### src/rtl/out_capture_ram.sv
// out_capture_ram
// ---------------
// Captures the interpolator output stream into on-chip RAM. Each stored sample
// is compared against a golden sample from an external combinational ROM,
// which is indexed by the current write pointer.
//
// Ports
//   clk           rising-edge clock
//   in_rst        asynchronous active-low reset
//   start         one-cycle pulse that arms a capture run (from IDLE or DONE)
//   sample_vld    sample_in is valid this cycle
//   sample_in     DUT output sample
//   exp_addr      golden-ROM index, always equal to the write pointer
//   exp_data      golden sample for exp_addr (same cycle)
//   rd_addr       readback address
//   rd_data       mem[rd_addr], registered, 1-cycle latency, read-first
//   busy          high while skipping or capturing
//   done          high once DEPTH samples have been stored
//   wr_count      samples stored in the current or last run
//   mismatch_cnt  saturating count of compare failures
//   dbg_state     current FSM state, for observation
//
// Handshake: there is no backpressure. A sample is consumed on every rising
// edge where sample_vld is high; when sample_vld is low nothing happens, and
// gaps of any length are allowed.

module out_capture_ram #(
    parameter int OUT    = 10,
    parameter int DEPTH  = 400,
    parameter int ADDR_W = 9,
    parameter int SKIP   = 4,
    parameter int CNT_W  = 16
) (
    input  logic              clk,
    input  logic              in_rst,
    input  logic              start,
    input  logic              sample_vld,
    input  logic [OUT-1:0]    sample_in,
    output logic [ADDR_W-1:0] exp_addr,
    input  logic [OUT-1:0]    exp_data,
    input  logic [ADDR_W-1:0] rd_addr,
    output logic [OUT-1:0]    rd_data,
    output logic              busy,
    output logic              done,
    output logic [ADDR_W:0]   wr_count,
    output logic [CNT_W-1:0]  mismatch_cnt,
    output logic [1:0]        dbg_state
);

    localparam logic [1:0] IDLE   = 2'd0;
    localparam logic [1:0] SKIP_S = 2'd1;
    localparam logic [1:0] CAP_S  = 2'd2;
    localparam logic [1:0] DONE_S = 2'd3;

    // With no samples to skip, a run goes straight to capture.
    localparam logic [1:0] ARM_ST = (SKIP == 0) ? CAP_S : SKIP_S;

    localparam int                SKIP_W    = (SKIP > 1) ? $clog2(SKIP) : 1;
    localparam logic [SKIP_W-1:0] SKIP_LAST = SKIP_W'((SKIP > 0) ? SKIP - 1 : 0);
    localparam logic [SKIP_W-1:0] SKIP_ONE  = SKIP_W'(1);
    localparam logic [ADDR_W-1:0] LAST_ADDR = ADDR_W'(DEPTH - 1);
    localparam logic [ADDR_W-1:0] ADDR_ONE  = ADDR_W'(1);
    localparam logic [ADDR_W:0]   WC_ONE    = (ADDR_W + 1)'(1);
    localparam logic [CNT_W-1:0]  CNT_ONE   = CNT_W'(1);
    localparam logic [CNT_W-1:0]  CNT_MAX   = '1;

    logic [1:0]        state_q, state_d;
    logic [SKIP_W-1:0] skip_cnt_q, skip_cnt_d;
    logic [ADDR_W-1:0] wr_ptr_q, wr_ptr_d;
    logic [ADDR_W:0]   wr_count_q, wr_count_d;
    logic [CNT_W-1:0]  mismatch_q, mismatch_d;
    logic [OUT-1:0]    rd_data_q;
    logic              wr_en;

    logic [OUT-1:0]    mem [DEPTH];

    assign wr_en = (state_q == CAP_S) && sample_vld;

    always_comb begin
        state_d    = state_q;
        skip_cnt_d = skip_cnt_q;
        wr_ptr_d   = wr_ptr_q;
        wr_count_d = wr_count_q;
        mismatch_d = mismatch_q;
        case (state_q)
            // start is honoured only when not busy; a run in progress is never restarted.
            IDLE, DONE_S: begin
                if (start) begin
                    state_d    = ARM_ST;
                    skip_cnt_d = '0;
                    wr_ptr_d   = '0;
                    wr_count_d = '0;
                    mismatch_d = '0;
                end
            end
            SKIP_S: begin
                if (sample_vld) begin
                    skip_cnt_d = skip_cnt_q + SKIP_ONE;
                    if (skip_cnt_q == SKIP_LAST) begin
                        state_d = CAP_S;
                    end
                end
            end
            CAP_S: begin
                if (sample_vld) begin
                    wr_count_d = wr_count_q + WC_ONE;
                    if ((sample_in != exp_data) && (mismatch_q != CNT_MAX)) begin
                        mismatch_d = mismatch_q + CNT_ONE;
                    end
                    // The pointer parks on the last address so exp_addr does not wrap.
                    if (wr_ptr_q == LAST_ADDR) begin
                        state_d = DONE_S;
                    end else begin
                        wr_ptr_d = wr_ptr_q + ADDR_ONE;
                    end
                end
            end
            default: begin
                state_d = IDLE;
            end
        endcase
    end

    always_ff @(posedge clk or negedge in_rst) begin
        if (!in_rst) begin
            state_q    <= IDLE;
            skip_cnt_q <= '0;
            wr_ptr_q   <= '0;
            wr_count_q <= '0;
            mismatch_q <= '0;
            rd_data_q  <= '0;
        end else begin
            state_q    <= state_d;
            skip_cnt_q <= skip_cnt_d;
            wr_ptr_q   <= wr_ptr_d;
            wr_count_q <= wr_count_d;
            mismatch_q <= mismatch_d;
            rd_data_q  <= mem[rd_addr];
        end
    end

    // RAM array has no reset. The read in the block above uses the pre-edge
    // contents, so a same-address read/write returns the old word.
    always_ff @(posedge clk) begin
        if (wr_en) begin
            mem[wr_ptr_q] <= sample_in;
        end
    end

    assign exp_addr     = wr_ptr_q;
    assign rd_data      = rd_data_q;
    assign busy         = (state_q == SKIP_S) || (state_q == CAP_S);
    assign done         = (state_q == DONE_S);
    assign wr_count     = wr_count_q;
    assign mismatch_cnt = mismatch_q;
    assign dbg_state    = state_q;

endmodule
### config.mk
export PLATFORM = asap7
export DESIGN_NAME = out_capture_ram
export DESIGN_NICKNAME = d
export VERILOG_FILES = /design/src/rtl/out_capture_ram.sv
export SDC_FILE = /design/constraint.sdc
export NUM_CORES = 2
export LEC_CHECK = 0
export BUFFER_PORTS_ARGS = -buffer_cell BUFx2_ASAP7_75t_R
export CORE_MARGIN = 1.2
export CORE_UTILIZATION = 40
export CORNER = WC
export DETAILED_ROUTE_END_ITERATION = 16
export PLACE_DENSITY_LB_ADDON = 0.05
export SETUP_SLACK_MARGIN = 15.0
export SYNTH_ARGS = -nofsm -noshare
export SYNTH_HDL_FRONTEND = slang
export SYNTH_SLANG_ARGS = --single-unit
### constraint.sdc
# times in ps, capacitances in fF
create_clock -name clk -period 1090 [get_ports clk]
set_clock_uncertainty 5 [all_clocks]
set_input_delay 54.5 -clock clk [delete_from_list [all_inputs] [get_ports clk]]
set_output_delay 54.5 -clock clk [all_outputs]
set_load 5 [all_outputs]
==> impl_metrics.toml <==
[run_status]
status = "complete, but fails checks"
violations = "max-slew violations"

[cells_and_area]
areaGrowthSynthToFinish_pct = 3.34
final_cells = 21600
nNetsFinal = 20300
diodes = 0
drive_above_1_share_pct = 20.1
final_util_pct = 41.5

[setup_path]
crit_required_ps = 1259
slowest_delay_ps = 141
cp.arrival_ps = 1078
cp_max_fo = 20
critPathLaunchType = "flip-flop"
worst_path_dominant_cell_family = "simple AND/OR/NAND/NOR gates"
r2r_slack_ps = 181
critPathBufInv = 3
worstSetupPathDepth = 9
reg2reg_depth = 9
crit_chain = "INVx2 > AND3x1 > AND3x1 > BUFx2 > NAND2x1 > BUFx3 > NOR2x1 > NOR2x1 > AO21x1"
cp-startpoint = "dbg_state[1]"
endpoint = "mem[348][4]"
r2r-start = "dbg_state[1]"
regToRegEndpoint = "mem[348][4]"
end_kind = "flip-flop"
slowest_stage = "NOR2x1"
path_class = "reg2reg"

[detailed_routing]
m2_length_mm = 35.7
drc = 0
dr.pass1.iters = 6
vias_per_cell = 8.67
first_iter_violations = 4362
totalWireLength_mm = 82.0
ant_nets = 0
wl_m4_mm = 6.64
top_layer = "M7"
drt-wirelength-per-cell_um = 3.80
vias = 187000
wl_m3_mm = 38.5

[synth]
netlist_area_um2 = 2730
ys_warn_count = 1
synth.area.top_cells = "DFFHQNx1 43%, AO21x1 15%, NOR2x1 14%"
synth.distinct_cells = 47
syn-instance-count = 21200
synth_top_area_share_pct = 42.7
syn_avg_cell_area_um2 = 0.129
yosysMostFrequentCell = "AO21x1"
ys_ff_latch = 4049
yosysSeqAreaShare_pct = 43.4
async_flop_share_pct = 1.21
ys_dominant_reg_cell = "DFFHQNx1"
synth_top_cell_by_area = "DFFHQNx1"
synth_common_cells = "4752 x AO21x1, 4226 x NOR2x1, 4000 x DFFHQNx1"

[timing]
period_minus_slack_ps = 909
max-slew-margin-rel_pct = -1.04
max_freq_mhz = 1100
tns_ps = 0
hold_viol = 0
tightest_slew_ps = 323
period_share_pct = 83.4
finalSetupViolCount = 0
rsz0062_at_grt = "false"
slew_violations = 20

[floorplanning]
row_count = 305
core_area_um2 = 6800
die_w_um = 85.0
ioPinCount = 82
start_util_pct = 40.2
die_y_um = 85.0
die_area_um2 = 7230

[place]
dp_hpwl_mm = 51.9
gp_congestion = 0.599
numPortBuffers = 81
dp.cells = 21000

[clock_network]
clock_path_buffers = 4
cts_tree = "done"
clk_pin_slew_ps = 22
htreeDepth = 4
cts_sinks = 4049
clk_latency_ps = 197
root_buffer = "BUFx16f"
cts_buffers = 240

[pwr]
power.density_nw_per_um2 = 2930
ir_drop_mv = 1.95
power_leakage_nw = 35100

[global_route]
grt_start_max_net_pins = 72
grt_pass1_wl_mm = 112
grt_pass1_vias = 154000
track_usage_pct = 12.9
grt-ovfl-total = 0

[hold_path]
min_path_type = "in2async"

[flow_run]
maxCapViolCount = 0
==> flip-flops by register name, indices dropped and copies added (netlist names) <==
signal and cells:
rd_data 10, exp_addr 9, wr_count 10, mismatch_cnt 16
skip_cnt_q 2, dbg_state 2, mem 4000
==> worst min path at each step <==
stage,cells past startpoint,endpoint,from,slack [ps]
floorplan,0,dbg_state[0],in_rst,21
global placement,1,wr_count[9],in_rst,80
detailed placement,1,wr_count[8],in_rst,81
CTS,7,dbg_state[0],in_rst,0.1
global route,7,wr_count[3],sample_vld,30
finish,7,wr_count[0],in_rst,45
==> worst reg2reg max path, stage delays in order, from the launching register on <==
cell and delay (ps):
DFFASRHQNx1 131, INVx2 50, AND3x1 120, AND3x1 87, BUFx2 65, NAND2x1 89
BUFx3 89, NOR2x1 157, NOR2x1 56, AO21x1 42
==> through the flow <==
step                      cell area, µm²  hold WS [ps]  total power [W]  setup WS [ps]
after floorplan                     2730          21.3          0.00477            498
after global placement              2680          80.4          0.00499            216
after detailed placement            2680          80.6          0.00499            215
after CTS                           2820         0.113          0.00830            212
after global routing                2820          29.7          0.00846            183
final                               2820          45.2          0.00827            181
==> cell usage in the layout (no fill, tap or decap), types with 29 or more instances in the layout <==
| cell type | netlist | layout |
|---|---|---|
| AO21x1 | 4752 | 4752 |
| NOR2x1 | 4226 | 4226 |
| DFFHQNx1 | 4000 | 4000 |
| OA211x2 | 1131 | 1131 |
| NAND2x1 | 1116 | 1116 |
| INVx1 | 771 | 767 |
| BUFx2 | 1812 | 699 |
| AND2x2 | 642 | 642 |
| OR2x2 | 577 | 577 |
| AOI211x1 | 363 | 363 |
| OAI21x1 | 271 | 271 |
| AND3x1 | 261 | 261 |
| BUFx24 | 0 | 240 |
| OR3x1 | 148 | 148 |
| OR4x1 | 126 | 126 |
| BUFx5 | 0 | 124 |
| OA33x2 | 112 | 112 |
| BUFx3 | 324 | 104 |
| AO221x1 | 96 | 96 |
| AO33x2 | 91 | 91 |
| BUFx6f | 5 | 77 |
| OA21x2 | 60 | 60 |
| BUFx4f | 12 | 57 |
| AOI21x1 | 49 | 49 |
| DFFASRHQNx1 | 49 | 49 |
| TIEHIx1 | 1 | 49 |
| BUFx10 | 0 | 42 |
| OA221x2 | 32 | 32 |
| OAI22x1 | 29 | 29 |
==> power by group <==
part | internal, W | switching, W
Combinational | 0.000431 | 0.000557
Sequential | 0.00375 | 0.000123
Clock | 0.00208 | 0.00129
==> cell families (layout without fill, tap and decap cells) <==
| kind of cell | after synthesis | in the layout | share of synthesized area [%] |
|---|---|---|---|
| flops | 4049 | 4049 | 43.4 |
| buf+inv | 2930 | 2196 | 7.21 |
| compound gates | 7049 | 7049 | 26.4 |
| other cells | 1 | 49 | 0.00160 |
| simple gates | 7126 | 7126 | 22.9 |
| xor+xnor | 18 | 18 | 0.106 |
==> cell type report <==
class	instances	area (µm²)
clock buffer	413	130
clock inverter	33	4.20
fill	33700	3980
inverter	776	34.4
multi-input combinational	14200	1350
sequential	4049	1180
tap	1070	31.2
tie	49	2.14
timing repair buffer	974	85.8
==> repair_timing <==
item,in CTS,in global routing
setup buffers,0,0
hold endpoints to repair,807,0
hold buffers,69,0
==> layer usage <==
| layer | global-route usage (%) | up-vias |
|---|---|---|
| M1 | - | 69200 |
| M5 | 1.21 | 12 |
| M2 | 32.6 | 109000 |
| M7 | 0.0385 | - |
| M6 | 0.0153 | 6 |
| M3 | 25.9 | 8180 |
| M4 | 3.26 | 656 |
Note: power is estimated with default switching activity, not from simulation.
